==> src/rtl/parking_pkg.sv <==
// Shared definitions for the parking lot controllers: state/display codes and default capacity.
// Display codes match the entry controller's, so the operator panel decodes both the same way.
package parking_pkg;

    typedef enum logic [2:0] {
        IDLE        = 3'b000,
        WAIT_TICKET = 3'b001,
        EXIT_OPEN   = 3'b010,
        REJECT      = 3'b011,
        TIMEOUT     = 3'b100
    } exit_state_e;

    localparam int unsigned DEFAULT_CAPACITY = 8;

endpackage

==> src/rtl/parking_occupancy_counter.sv <==
// Lot occupancy counter: +1 on inc unless full, -1 on dec unless empty,
// and no change when both arrive on the same edge.
module parking_occupancy_counter #(
    parameter int unsigned CAPACITY = 8,
    parameter int unsigned OCC_W    = 4
) (
    input  logic             clock,
    input  logic             reset,
    input  logic             inc,
    input  logic             dec,
    output logic [OCC_W-1:0] count,
    output logic             full,
    output logic             empty
);

    logic [OCC_W-1:0] count_q, count_d;

    assign full  = (count_q == OCC_W'(CAPACITY));
    assign empty = (count_q == '0);
    assign count = count_q;

    always_comb begin
        count_d = count_q;
        if (inc && !dec && !full) begin
            count_d = count_q + OCC_W'(1);
        end else if (dec && !inc && !empty) begin
            count_d = count_q - OCC_W'(1);
        end
    end

    always_ff @(posedge clock or posedge reset) begin
        if (reset) begin
            count_q <= '0;
        end else begin
            count_q <= count_d;
        end
    end

endmodule

==> src/rtl/parking_exit_controller.sv <==
// Exit-side parking controller: ticket handshake FSM with timeout, barrier/LED drive,
// and ownership of the lot occupancy count.
module parking_exit_controller
    import parking_pkg::*;
#(
    parameter int unsigned CAPACITY       = DEFAULT_CAPACITY,
    parameter int unsigned OCC_W          = 4,
    parameter int unsigned TIMEOUT_CYCLES = 16,
    parameter int unsigned TIMER_W        = 5
) (
    input  logic             clock,
    input  logic             reset,
    input  logic             inner_sensor,
    input  logic             outer_sensor,
    input  logic             ticket_valid,
    input  logic             ticket_ok,
    input  logic             entry_event,
    output logic             ticket_ready,
    output logic             barrier_open,
    output logic             green_LED,
    output logic             red_LED,
    output logic [2:0]       display_screen,
    output logic [OCC_W-1:0] occupancy,
    output logic             lot_full,
    output logic             lot_empty
);

    exit_state_e        state_q, state_d;
    logic [TIMER_W-1:0] timer_q, timer_d;
    logic               timer_max;
    logic               exit_done;

    assign timer_max = (timer_q == TIMER_W'(TIMEOUT_CYCLES - 1));

    always_comb begin
        state_d   = state_q;
        exit_done = 1'b0;
        case (state_q)
            IDLE: begin
                if (inner_sensor && !lot_empty) state_d = WAIT_TICKET;
            end
            WAIT_TICKET: begin
                if (ticket_valid && ticket_ok)       state_d = EXIT_OPEN;
                else if (ticket_valid && !ticket_ok) state_d = REJECT;
                else if (!inner_sensor)              state_d = IDLE;
                else if (timer_max)                  state_d = TIMEOUT;
            end
            REJECT: begin
                if (ticket_valid && ticket_ok) state_d = EXIT_OPEN;
                else if (!inner_sensor)        state_d = IDLE;
            end
            EXIT_OPEN: begin
                if (outer_sensor && !inner_sensor) begin
                    state_d   = IDLE;
                    exit_done = 1'b1;
                end else if (timer_max) begin
                    state_d = TIMEOUT;
                end
            end
            TIMEOUT: begin
                if (!inner_sensor && !outer_sensor) state_d = IDLE;
            end
            default: state_d = IDLE;
        endcase
    end

    // Timer restarts on any state change and only runs while a car is being served.
    always_comb begin
        timer_d = timer_q;
        if (state_d != state_q) begin
            timer_d = '0;
        end else if ((state_q == WAIT_TICKET || state_q == EXIT_OPEN) && !timer_max) begin
            timer_d = timer_q + TIMER_W'(1);
        end
    end

    always_ff @(posedge clock or posedge reset) begin
        if (reset) begin
            state_q <= IDLE;
            timer_q <= '0;
        end else begin
            state_q <= state_d;
            timer_q <= timer_d;
        end
    end

    always_comb begin
        ticket_ready   = 1'b0;
        barrier_open   = 1'b0;
        green_LED      = 1'b0;
        red_LED        = 1'b0;
        display_screen = IDLE;
        case (state_q)
            WAIT_TICKET: begin
                ticket_ready   = 1'b1;
                display_screen = WAIT_TICKET;
            end
            REJECT: begin
                ticket_ready   = 1'b1;
                red_LED        = 1'b1;
                display_screen = REJECT;
            end
            EXIT_OPEN: begin
                barrier_open   = 1'b1;
                green_LED      = 1'b1;
                display_screen = EXIT_OPEN;
            end
            TIMEOUT: begin
                red_LED        = 1'b1;
                display_screen = TIMEOUT;
            end
            default: ;
        endcase
    end

    parking_occupancy_counter #(
        .CAPACITY (CAPACITY),
        .OCC_W    (OCC_W)
    ) u_occupancy (
        .clock (clock),
        .reset (reset),
        .inc   (entry_event),
        .dec   (exit_done),
        .count (occupancy),
        .full  (lot_full),
        .empty (lot_empty)
    );

endmodule
==> config.mk <==
export PLATFORM = asap7
export DESIGN_NAME = parking_exit_controller
export DESIGN_NICKNAME = d
export VERILOG_FILES = /design/src/rtl/parking_pkg.sv /design/src/rtl/parking_occupancy_counter.sv /design/src/rtl/parking_exit_controller.sv
export SDC_FILE = /design/constraint.sdc
export NUM_CORES = 1
export LEC_CHECK = 0
export ABC_AREA = 1
export BUFFER_PORTS_ARGS = -buffer_cell BUFx2_ASAP7_75t_R
export CAP_MARGIN = 20
export CELL_PAD_IN_SITES_DETAIL_PLACEMENT = 1
export CELL_PAD_IN_SITES_GLOBAL_PLACEMENT = 1
export CORE_MARGIN = 1
export CORE_UTILIZATION = 40
export CORNER = TC
export DETAILED_ROUTE_END_ITERATION = 10
export GPL_TIMING_DRIVEN = 0
export PLACE_DENSITY_LB_ADDON = 0.1
export SYNTH_ARGS = -nofsm -noshare
export SYNTH_HDL_FRONTEND = slang
export SYNTH_SLANG_ARGS = --single-unit
==> constraint.sdc <==
# times in ps, capacitances in fF
create_clock -name clock -period 245 [get_ports clock]
set_input_delay 36.75 -clock clock [delete_from_list [all_inputs] [get_ports clock]]
set_output_delay 36.75 -clock clock [all_outputs]
set_load 1 [all_outputs]
==> impl_metrics.sql, run 1 <==
INSERT INTO impl_metrics (metric_group, metric, value, unit) VALUES
('route', 'via_density', '5.265', ''),
('final_layout', 'instances_no_fill', '211', ''),
('cts', 'cts-buffers-inserted', '3', ''),
('synth', 'synth_sequential_area_ratio', '28.49', '%'),
('placed_design', 'placement.setup.worst_slack', '-26.51', 'ps'),
('timing', 'final.period_utilization', '109.0', '%'),
('timing', 'max_freq', '3744', 'MHz'),
('die', 'floorplan.die.height', '8.317', 'um'),
('die', 'ioPinCount', '20', ''),
('synth', 'synth_top_area_cell', 'DFFASRHQNx1_ASAP7_75t_R', ''),
('synth', 'syn-cell-area', '15.97', 'sq um'),
('cts', 'cts.root.buffer_cell', 'BUFx2_ASAP7_75t_R', ''),
('cts', 'cts_tree', 'built', ''),
('synth', 'ys_warn_count', '1', ''),
('pwr', 'switching_share', '44.73', '%'),
('final_layout', 'layout_commonest_cell', 'BUFx2_ASAP7_75t_R', ''),
('timing', 'final_period_minus_worst_setup_slack', '267.1', 'ps'),
('timing', 'final_worst_slack', '-22.06', 'ps'),
('synth', 'synth_area_per_cell', '0.1365', 'sq um'),
('route', 'dr_vias', '1111', ''),
('final_layout', 'final_layout_size_suffix_gt1_share', '48.48', '%'),
('die', 'core_region_area', '38.90', 'sq um'),
('cts', 'worst_skew_late_latency', '42', 'ps'),
('placed_design', 'io_buffer_count', '19', ''),
('final_layout', 'number_of_diodes_added_for_antenna_fixing', '0', ''),
('critical_path', 'ff2ff_path_depth', '8', ''),
('pwr', 'power.sequential.fraction', '17.9', '%'),
('pwr', 'power_frac_clock', '9.4', '%'),
('route', 'finalWirelength', '294', 'um'),
('critical_path', 'worst_setup_path_start_kind', 'flop', ''),
('route', 'post_detailed_route_drc_marker_count', '0', ''),
('status', 'failing_checks', 'setup timing', ''),
('grt', 'grt_start_max_net_pins', '13', ''),
('route', 'drt_pre_antenna_iters', '2', ''),
('grt', 'first_global_vias', '1151', ''),
('timing', 'setup_violations', '12', ''),
('final_layout', 'finalNetCount', '173', ''),
('synth', 'area_fraction_of_the_dominant_cell_type_after_synthesis', '28.49', '%'),
('pwr', 'p_int', '0.2687', 'mW'),
('critical_path', 'crit_path_max_fanout', '7', ''),
('grt', 'grt_first_pass_wirelength', '487', 'um'),
('pwr', 'vdd.ir_drop.worst', '5.891', 'mV'),
('route', 'post_drt_wl_per_cell', '1.393', 'um'),
('timing', 'final-max-slew-violation-count', '0', ''),
('final_layout', 'final_core_utilization', '54.69', '%'),
('run', 'maxCapViolCount', '0', ''),
('placed_design', 'place.gp.congestion', '0.4988', ''),
('timing', 'report.final.hold_viol_count', '0', ''),
('critical_path', 'arrival', '290', 'ps'),
('placed_design', 'place_inst', '193', ''),
('die', 'die-area', '69.17', 'sq um'),
('cts', 'clk_pin_slew', '24', 'ps'),
('grt', 'overflow', '0', ''),
('cts', 'ctsHtreeMaxLevel', '1', ''),
('synth', 'post_synth_inst_count', '117', ''),
('timing', 'rsz0062_at_grt', 'yes', ''),
('cts', 'clock_sink_count', '12', ''),
('final_layout', 'syn2layout_area_growth', '33.24', '%'),
('critical_path', 'worst-r2r-setup-slack', '-22', 'ps'),
('pwr', 'p_total', '0.4862', 'mW'),
('timing', 'timing.setup.tns', '-180.2', 'ps'),
('critical_path', 'critPathCaptureType', 'flop', ''),
('route', 'detail_route.iter0.violations', '2', ''),
('status', 'run_status', 'complete, but fails checks', ''),
('pwr', 'cellLeakagePower', '17.68', 'nW'),
('timing', 'timing.hold.ws', '13.73', 'ps'),
('timing', 'worst_slew_margin_rel', '68.37', '%'),
('cts', 'clock_path_buffers', '2', ''),
('timing', 'timing_worst_slew_pin_value', '101.2', 'ps'),
('critical_path', 'criticalPathCategory', 'reg -> reg', ''),
('critical_path', 'worstPathRequired', '268', 'ps');
## cell usage after synthesis (all sizes together)
library cell  instances
OR2                   2
OAI21                10
XNOR2                 2
OR3                   1
OA21                  2
NAND2                16
AO21                  7
OAI22                 1
NOR3                  6
NOR2                 13
AND3                  2
INV                  16
DFFASRHQN            12
AND2                  5
TIEHI                 1
XOR2                  3
AOI21                 8
AND4                  2
MAJ                   1
NAND3                 2
BUF                   5
## power groups by stage
stage	Clock, mW	Combinational, mW	Sequential, mW
finish	0.0456	0.353	0.0872
global route	0.0487	0.370	0.0884
global placement	0	0.310	0.0902
detailed placement	0	0.313	0.0910
floorplan	0	0.263	0.0891
CTS	0.0462	0.329	0.0874
## layout make-up
| class | instances | area, sq um |
|---|---|---|
| tie | 12 | 0.5249 |
| clock buffer | 4 | 0.3937 |
| tap | 46 | 1.341 |
| inverter | 16 | 1.094 |
| buffer | 5 | 0.9769 |
| timing repair buffer | 33 | 2.683 |
| multi-input combinational | 83 | 9.710 |
| fill | 287 | 17.63 |
| sequential | 12 | 4.549 |
## kinds of logic (layout without fill, tap and decap cells)
| family | Yosys count | after routing | share of synthesized area [%] |
|---|---|---|---|
| DFF | 12 | 12 | 28.49 |
| buffers and inverters | 21 | 58 | 12.69 |
| other | 1 | 12 | 0.2740 |
| and+or+nand+nor | 49 | 49 | 33.52 |
| xor gates and xnor gates | 5 | 5 | 5.023 |
| adders and majority gates | 1 | 1 | 0.8219 |
| AOI/OAI and AO/OA | 28 | 28 | 19.18 |
## metal layers
metal  vias up  share of wire [%]  global-route usage (%)  routed length (um)
M1         456                  -                       -                   -
M2         612                 36                   10.58                 105
M3          27                 55                   12.41                 161
M4          16                3.7                   1.646                  11
M5           0                5.4                   2.755                  16
M6           0                  0                       0                   0
M7           -                  0                       0                   0
## critical path, cell delays in order, from the launching register on
cell and delay, ps:
DFFASRHQNx1_ASAP7_75t_R 69, BUFx16f_ASAP7_75t_R 28, INVx8_ASAP7_75t_R 7, NAND3x2_ASAP7_75t_R 15, INVx2_ASAP7_75t_R 16, AO21x2_ASAP7_75t_R 35
NAND3x1_ASAP7_75t_R 21, XNOR2x2_ASAP7_75t_R 40, NOR3x1_ASAP7_75t_R 14
## what timing repair did
action / 4_1_cts / 5_1_grt
endpoints found under the hold margin: 0 / 0
endpoints found under the setup margin: 12 / 15
pin swaps: 10 / 17
hold buffers: 0 / 0
setup buffers: 5 / 9
gates resized for setup: 1 / 6
## path summary, 6_finish.rpt
path / start / endpoint
max in group asynchronous: reset / state_q[0]$_DFF_PP0_
min in group clock: ticket_valid / state_q[1]$_DFF_PP0_
min: reset / timer_q[0]$_DFFE_PP0P_
max reg2reg: state_q[1]$_DFF_PP0_ / timer_q[3]$_DFFE_PP0P_
max: state_q[1]$_DFF_PP0_ / timer_q[3]$_DFFE_PP0P_
min reg2reg: timer_q[1]$_DFFE_PP0P_ / timer_q[1]$_DFFE_PP0P_
## sequential cells by signal, summed over array words and instances, names as in the netlist
| signal | count |
|---|---|
| timer_q | 5 |
| u_occupancy.count | 4 |
| state_q | 3 |
(Power assumes the default switching activity.)
==> inputs of run 2 (changes only) <==
--- a/config.mk
+++ b/config.mk
@@ -10,6 +10,7 @@
 export CAP_MARGIN = 20
 export CELL_PAD_IN_SITES_DETAIL_PLACEMENT = 1
 export CELL_PAD_IN_SITES_GLOBAL_PLACEMENT = 1
+export CORE_ASPECT_RATIO = 1.75
 export CORE_MARGIN = 1
 export CORE_UTILIZATION = 40
 export CORNER = TC
==> run 2 against run 1 <==
Effect of this change: the run still ends with setup timing unresolved; clock skew down 0.61 ps; combinational power up 1%; sequential share of layout area down 0.39 points; register-to-register slack worse by 2 ps; utilization up 2.2 points.
==> impl_metrics.sql, run 2 (same netlist as run 1, synthesis figures left out) <==
INSERT INTO impl_metrics (metric_group, metric, value, unit) VALUES
('cts', 'ctsHtreeMaxLevel', '1', ''),
('cts', 'clock_sink_count', '12', ''),
('placed_design', 'dpl_cell_area', '19.80', 'sq um'),
('pwr', 'cellLeakagePower', '17.82', 'nW'),
('status', 'run_status', 'complete, but fails checks', ''),
('die', 'ioPinCount', '20', ''),
('cts', 'clk_pin_slew', '25', 'ps'),
('timing', 'fin_skew', '2.925', 'ps'),
('timing', 'report.final.hold_viol_count', '0', ''),
('pwr', 'share_comb_of_total_power', '72.7', '%'),
('die', 'initial_utilization', '41.95', '%'),
('cts', 'worst_skew_late_latency', '42', 'ps'),
('pwr', 'switching_power', '0.2214', 'mW'),
('critical_path', 'worst_path_largest_cell_delay', '69', 'ps'),
('pwr', 'p_total', '0.4921', 'mW'),
('pwr', 'vdd.ir_drop.worst', '6.461', 'mV'),
('critical_path', 'arrival', '292', 'ps'),
('route', 'finalWirelength', '321', 'um'),
('critical_path', 'crit_slowest_cell', 'DFFASRHQNx1_ASAP7_75t_R', ''),
('grt', 'overflow', '0', ''),
('final_layout', 'final_layout_size_suffix_gt1_share', '47.56', '%'),
('pwr', 'power.sequential.fraction', '17.8', '%'),
('final_layout', 'register_area', '4.549', 'sq um'),
('die', 'num_rows', '30', ''),
('placed_design', 'place.gp.congestion', '0.5385', ''),
('run', 'maxCapViolCount', '0', ''),
('cts', 'cts_tree', 'built', ''),
('final_layout', 'largest_register_ff_count', '5', ''),
('timing', 'final_worst_slack', '-23.57', 'ps'),
('worst_hold_path', 'worst_min_delay_path_class', 'in -> async', ''),
('cts', 'cts-buffers-inserted', '3', ''),
('final_layout', 'layout_commonest_cell', 'BUFx2_ASAP7_75t_R', ''),
('route', 'post_drt_wl_per_cell', '1.433', 'um'),
('critical_path', 'critical_path.cell_chain', 'BUFx16f > INVx8 > NAND3x2 > INVx2 > AO21x2 > NAND3x1 > XNOR2x2 > NOR3x1', ''),
('route', 'dr_vias', '1130', ''),
('timing', 'setup_violations', '12', ''),
('die', 'die_w', '6.775', 'um'),
('timing', 'final-max-slew-violation-count', '0', ''),
('route', 'post_detailed_route_drc_marker_count', '0', ''),
('status', 'failing_checks', 'setup timing', ''),
('timing', 'timing_worst_slew_pin_value', '108.4', 'ps'),
('cts', 'cts.root.buffer_cell', 'BUFx2_ASAP7_75t_R', ''),
('die', 'floorplan.die.height', '10.36', 'um'),
('critical_path', 'critPathCaptureType', 'flop', ''),
('grt', 'grt_first_pass_wirelength', '526', 'um'),
('timing', 'rsz0062_at_grt', 'yes', ''),
('final_layout', 'number_of_diodes_added_for_antenna_fixing', '0', ''),
('timing', 'final.period_utilization', '109.6', '%'),
('placed_design', 'io_buffer_count', '19', ''),
('route', 'via_density', '5.045', ''),
('placed_design', 'place_hpwl', '257.7', 'um'),
('final_layout', 'registers.top_by_ff_count', 'timer_q', ''),
('critical_path', 'worstPathRequired', '268', 'ps'),
('placed_design', 'placement.setup.worst_slack', '-25.40', 'ps'),
('critical_path', 'worst_setup_path_start_kind', 'flop', ''),
('final_layout', 'most-common-layout-cells', 'BUFx2_ASAP7_75t_R (21), BUFx3_ASAP7_75t_R (13), DFFASRHQNx1_ASAP7_75t_R (12), TIEHIx1_ASAP7_75t_R (12), NAND2x1_ASAP7_75t_R (11)', ''),
('grt', 'grt_start_max_net_pins', '13', ''),
('final_layout', 'post_route_cell_area', '21.67', 'sq um'),
('critical_path', 'crit_path_max_fanout', '8', ''),
('route', 'route.antenna.remaining_nets', '0', ''),
('pwr', 'power_frac_clock', '9.5', '%'),
('route', 'detail_route.iter0.violations', '19', ''),
('pwr', 'p_int', '0.2706', 'mW'),
('pwr', 'switching_share', '45.00', '%'),
('final_layout', 'finalNetCount', '172', ''),
('cts', 'cts_hold_repair.buffers', '0', ''),
('final_layout', 'syn2layout_area_growth', '35.71', '%'),
('final_layout', 'multi_input_comb_area', '9.652', 'sq um'),
('grt', 'first_global_vias', '1207', ''),
('timing', 'worst_slew_margin_rel', '66.14', '%'),
('die', 'die-area', '70.16', 'sq um'),
('grt', 'total_global_route_track_usage', '6.008', '%'),
('critical_path', 'criticalPathCategory', 'reg -> reg', ''),
('timing', 'max_freq', '3723', 'MHz'),
('die', 'core_region_area', '38.05', 'sq um'),
('cts', 'clock_path_buffers', '2', ''),
('route', 'drt_pre_antenna_iters', '2', ''),
('pwr', 'power.density_cell_area', '22710', 'mW/mm^2'),
('final_layout', 'n_fill_cell', '309', ''),
('timing', 'final_period_minus_worst_setup_slack', '268.6', 'ps');
-- run 2: changes by cell type in the layout (fill, tap and decap cells not counted), sizes merged --
cell / previous run / this run
BUF: 42 / 41
-- run 2: power groups by stage --
stage	sequential (mW)	combinational (mW)	clock, mW
after CTS	0.0876	0.349	0.0473
after floorplan	0.0891	0.263	0
after detailed placement	0.0908	0.317	0
after global placement	0.0902	0.313	0
final	0.0874	0.358	0.0468
after global routing	0.0884	0.374	0.0493
-- run 2: critical path: cells and delay by family, from the launching register on --
kind	cells	cell delay (ps)
AO/OA/AOI/OAI	1	34
XOR/XNOR	1	40
buffers and inverters	3	52
flip-flops	1	69
AND/OR/NAND/NOR	3	50
-- run 2: timing repair --
action	4_1_cts	5_1_grt
endpoints found under the setup margin	13	15
gates resized for setup	1	5
pin swaps	11	12
setup buffers	9	4
-- run 2: final timing paths --
path	startpoint	endpoint	cells after the start	slack, ps
max in group asynchronous	reset	u_occupancy.count[3]$_DFFE_PP0P_	2	206
worst max register to register	state_q[1]$_DFF_PP0_	timer_q[3]$_DFFE_PP0P_	8	-24
worst min-delay path	reset	u_occupancy.count[1]$_DFFE_PP0P_	2	16
worst max-delay path	state_q[1]$_DFF_PP0_	timer_q[3]$_DFFE_PP0P_	8	-24
min in group clock	ticket_valid	state_q[1]$_DFF_PP0_	2	19
worst min register to register	timer_q[1]$_DFFE_PP0P_	timer_q[1]$_DFFE_PP0P_	3	75
-- run 2: routing by layer --
layer	global-route usage, %	up-vias	wire [um]
M4	1.570	13	17
M7	0	-	0
M2	10.80	624	105
M6	0	0	0
M1	-	454	-
M3	13.81	39	183
M5	2.496	0	14
-- run 2: through the flow --
stage | hold slack [ps] | instances | util (%) | setup TNS [ps]
after CTS | 15.81 | 220 | 55.59 | -207.9
after global routing | 15.80 | 224 | 56.93 | -321.0
after detailed placement | 65.62 | 207 | 52.03 | -201.5
after floorplan | 40.35 | 128 | - | -62.07
final | 15.59 | 224 | 56.93 | -206.1
after global placement | 66.52 | 207 | 52.03 | -182.2
-- run 2: cell type report --
class / count / share of cell area, %
Tap cell: 60 / 8.075
Buffer: 5 / 4.509
Multi-Input combinational cell: 83 / 44.55
Tie cell: 12 / 2.423
Timing Repair Buffer: 32 / 12.58
Clock buffer: 4 / 1.817
Sequential cell: 12 / 21.00
Inverter: 16 / 5.047
==> inputs of run 3 (changes only) <==
--- a/config.mk
+++ b/config.mk
@@ -16,7 +16,9 @@
 export CORNER = TC
 export DETAILED_ROUTE_END_ITERATION = 10
 export GPL_TIMING_DRIVEN = 0
+export MAX_ROUTING_LAYER = M5
 export PLACE_DENSITY_LB_ADDON = 0.1
+export RECOVER_POWER = 100
 export SYNTH_ARGS = -nofsm -noshare
 export SYNTH_HDL_FRONTEND = slang
 export SYNTH_SLANG_ARGS = --single-unit
==> run 3 against run 2 <==
Effect of this change: the run still ends with setup timing unresolved; non-clock buffer count unchanged; worst setup slack worse by 0.094 ps; cell area about the same; final cell count unchanged; register-to-register slack about the same; clock power about the same; combinational power about the same; sequential power about the same; worst hold slack worse by 0.059 ps; utilization about the same; total power down 0.11%; flip-flop and latch count unchanged; critical endpoint unchanged; largest cell class unchanged; largest power group unchanged; highest routed layer unchanged.
==> impl_metrics.sql, run 3 (same netlist as run 1, synthesis figures left out) <==
INSERT INTO impl_metrics (metric_group, metric, value, unit) VALUES
('cts', 'ctsHtreeMaxLevel', '1', ''),
('pwr', 'p_total', '0.4915', 'mW'),
('timing', 'report.final.hold_viol_count', '0', ''),
('critical_path', 'cp.buffers_inverters', '3', ''),
('cts', 'clk_pin_slew', '25', 'ps'),
('route', 'route.antenna.remaining_nets', '0', ''),
('route', 'via_density', '5.063', ''),
('critical_path', 'ff2ff_path_depth', '8', ''),
('die', 'initial_utilization', '41.95', '%'),
('pwr', 'vdd.ir_drop.worst', '6.454', 'mV'),
('final_layout', 'instances_no_fill', '224', ''),
('timing', 'final_worst_slack', '-23.66', 'ps'),
('final_layout', 'layout_commonest_cell', 'BUFx2_ASAP7_75t_R', ''),
('critical_path', 'crit_family', 'flip-flops', ''),
('critical_path', 'worstPathRequired', '268', 'ps'),
('critical_path', 'timing.rr.start', 'state_q[1]$_DFF_PP0_', ''),
('cts', 'clock_path_buffers', '2', ''),
('route', 'drt_pre_antenna_iters', '2', ''),
('die', 'core_region_area', '38.05', 'sq um'),
('cts', 'worst_skew_late_latency', '42', 'ps'),
('final_layout', 'registers.top_by_ff_count', 'timer_q', ''),
('critical_path', 'crit_slowest_cell', 'DFFASRHQNx1_ASAP7_75t_R', ''),
('placed_design', 'io_buffer_count', '19', ''),
('critical_path', 'critPathCaptureType', 'flop', ''),
('grt', 'grt_start_max_net_pins', '13', ''),
('final_layout', 'most-common-layout-cells', 'BUFx2_ASAP7_75t_R (22), BUFx3_ASAP7_75t_R (12), DFFASRHQNx1_ASAP7_75t_R (12), TIEHIx1_ASAP7_75t_R (12), NAND2x1_ASAP7_75t_R (11)', ''),
('cts', 'cts_hold_repair.buffers', '0', ''),
('pwr', 'cellLeakagePower', '17.79', 'nW'),
('route', 'detail_route.iter0.violations', '17', ''),
('grt', 'total_global_route_track_usage', '7.821', '%'),
('cts', 'cts.root.buffer_cell', 'BUFx2_ASAP7_75t_R', ''),
('placed_design', 'place.gp.congestion', '0.5685', ''),
('status', 'run_status', 'complete, but fails checks', ''),
('grt', 'grt_first_pass_wirelength', '528', 'um'),
('placed_design', 'place_hpwl', '257.7', 'um'),
('critical_path', 'criticalPathCategory', 'reg -> reg', ''),
('timing', 'worst_slew_margin_rel', '66.20', '%'),
('status', 'failing_checks', 'setup timing', ''),
('worst_hold_path', 'worst_min_delay_path_class', 'in -> async', ''),
('critical_path', 'worst_path_largest_cell_delay', '69', 'ps'),
('cts', 'clock_sink_count', '12', ''),
('timing', 'setup_violations', '12', ''),
('final_layout', 'register_area', '4.549', 'sq um'),
('die', 'die-area', '70.16', 'sq um'),
('timing', 'final_period_minus_worst_setup_slack', '268.7', 'ps'),
('cts', 'cts_tree', 'built', ''),
('critical_path', 'worst_setup_path_start_kind', 'flop', ''),
('grt', 'first_global_vias', '1204', ''),
('critical_path', 'timing.critical_path.depth', '8', ''),
('placed_design', 'place_inst', '207', ''),
('grt', 'overflow', '0', ''),
('die', 'num_rows', '30', ''),
('critical_path', 'worst-r2r-setup-slack', '-24', 'ps'),
('cts', 'cts-buffers-inserted', '3', ''),
('critical_path', 'critical_path.cell_chain', 'BUFx16f > INVx8 > NAND3x2 > INVx2 > AO21x2 > NAND3x1 > XNOR2x2 > NOR3x1', ''),
('route', 'post_drt_wl_per_cell', '1.442', 'um'),
('die', 'floorplan.die.height', '10.36', 'um'),
('final_layout', 'largest_register_ff_count', '5', ''),
('critical_path', 'crit_path_max_fanout', '8', ''),
('die', 'ioPinCount', '20', ''),
('final_layout', 'multi_input_comb_area', '9.652', 'sq um'),
('route', 'dr_vias', '1134', ''),
('critical_path', 'worstSetupStartpoint', 'state_q[1]$_DFF_PP0_', ''),
('final_layout', 'syn2layout_area_growth', '35.62', '%'),
('route', 'post_detailed_route_drc_marker_count', '0', ''),
('timing', 'max_freq', '3722', 'MHz'),
('final_layout', 'finalNetCount', '172', ''),
('critical_path', 'regToRegEndpoint', 'timer_q[3]$_DFFE_PP0P_', ''),
('route', 'finalWirelength', '323', 'um'),
('pwr', 'power.density_cell_area', '22700', 'mW/mm^2'),
('critical_path', 'arrival', '292', 'ps'),
('final_layout', 'final_layout_size_suffix_gt1_share', '47.56', '%'),
('run', 'maxCapViolCount', '0', ''),
('timing', 'final-max-slew-violation-count', '0', ''),
('timing', 'fin_skew', '3.142', 'ps'),
('final_layout', 'n_fill_cell', '310', ''),
('timing', 'timing_worst_slew_pin_value', '108.2', 'ps'),
('final_layout', 'number_of_diodes_added_for_antenna_fixing', '0', ''),
('final_layout', 'final_core_utilization', '56.90', '%'),
('timing', 'final.period_utilization', '109.7', '%'),
('timing', 'rsz0062_at_grt', 'yes', ''),
('die', 'die_w', '6.775', 'um');
==> run 3: layout make-up <==
| cell class | instances | area share [%] |
|---|---|---|
| plain buffers | 5 | 4.512 |
| clock buffers | 4 | 1.818 |
| inverters | 16 | 5.051 |
| multi-input cells | 83 | 44.58 |
| flip-flops and latches | 12 | 21.01 |
| well taps | 60 | 8.081 |
| tie cells | 12 | 2.424 |
| repair buffers | 32 | 12.53 |
==> run 3: worst max-delay path by stage <==
stage                                   to  slack, ps
finish              timer_q[3]$_DFFE_PP0P_        -24
global route                       red_LED        -31
CTS                 timer_q[3]$_DFFE_PP0P_        -24
detailed placement  timer_q[3]$_DFFE_PP0P_        -25
global placement    timer_q[3]$_DFFE_PP0P_        -24
floorplan           timer_q[3]$_DFFE_PP0P_        -15
==> run 3: what timing repair did <==
action | 4_1_cts | 5_1_grt
pin swaps | 11 | 12
endpoints found under the setup margin | 13 | 15
gates resized for setup | 1 | 5
setup buffers | 9 | 4
==> run 3: where the power goes <==
part           leakage (nW)  switching [mW]  internal (mW)
registers              1.90          0.0146         0.0728
logic                  15.4           0.186          0.171
clock network         0.443          0.0208         0.0262
==> run 3: through the flow <==
| stage | area [sq um] | TNS [ps] | worst slack [ps] | hold slack (ps) |
|---|---|---|---|---|
| after floorplan | 16.66 | -62.07 | -15.29 | 40.35 |
| after global placement | 19.80 | -183.1 | -23.67 | 66.54 |
| after detailed placement | 19.80 | -202.3 | -25.46 | 65.64 |
| after CTS | 21.16 | -209.0 | -24.49 | 15.81 |
| after global routing | 21.65 | -321.4 | -31.01 | 15.82 |
| final | 21.65 | -207.0 | -23.66 | 15.53 |
==> run 3: worst register-to-register path: stages (launching register included) <==
cell and delay, ps:
DFFASRHQNx1_ASAP7_75t_R 69, BUFx16f_ASAP7_75t_R 29, INVx8_ASAP7_75t_R 10, NAND3x2_ASAP7_75t_R 15, INVx2_ASAP7_75t_R 15, AO21x2_ASAP7_75t_R 35
NAND3x1_ASAP7_75t_R 21, XNOR2x2_ASAP7_75t_R 40, NOR3x1_ASAP7_75t_R 15
==> run 3: per-layer routing <==
layer  vias up  wire [um]  share of wire, %  track usage, %
M5           0         13               4.0           2.438
M2         628        107                33           11.09
M4          13         15               4.6           1.319
M1         454          -                 -               -
M7           -          0                 0               -
M3          39        186                58           13.85
M6           0          0                 0               -
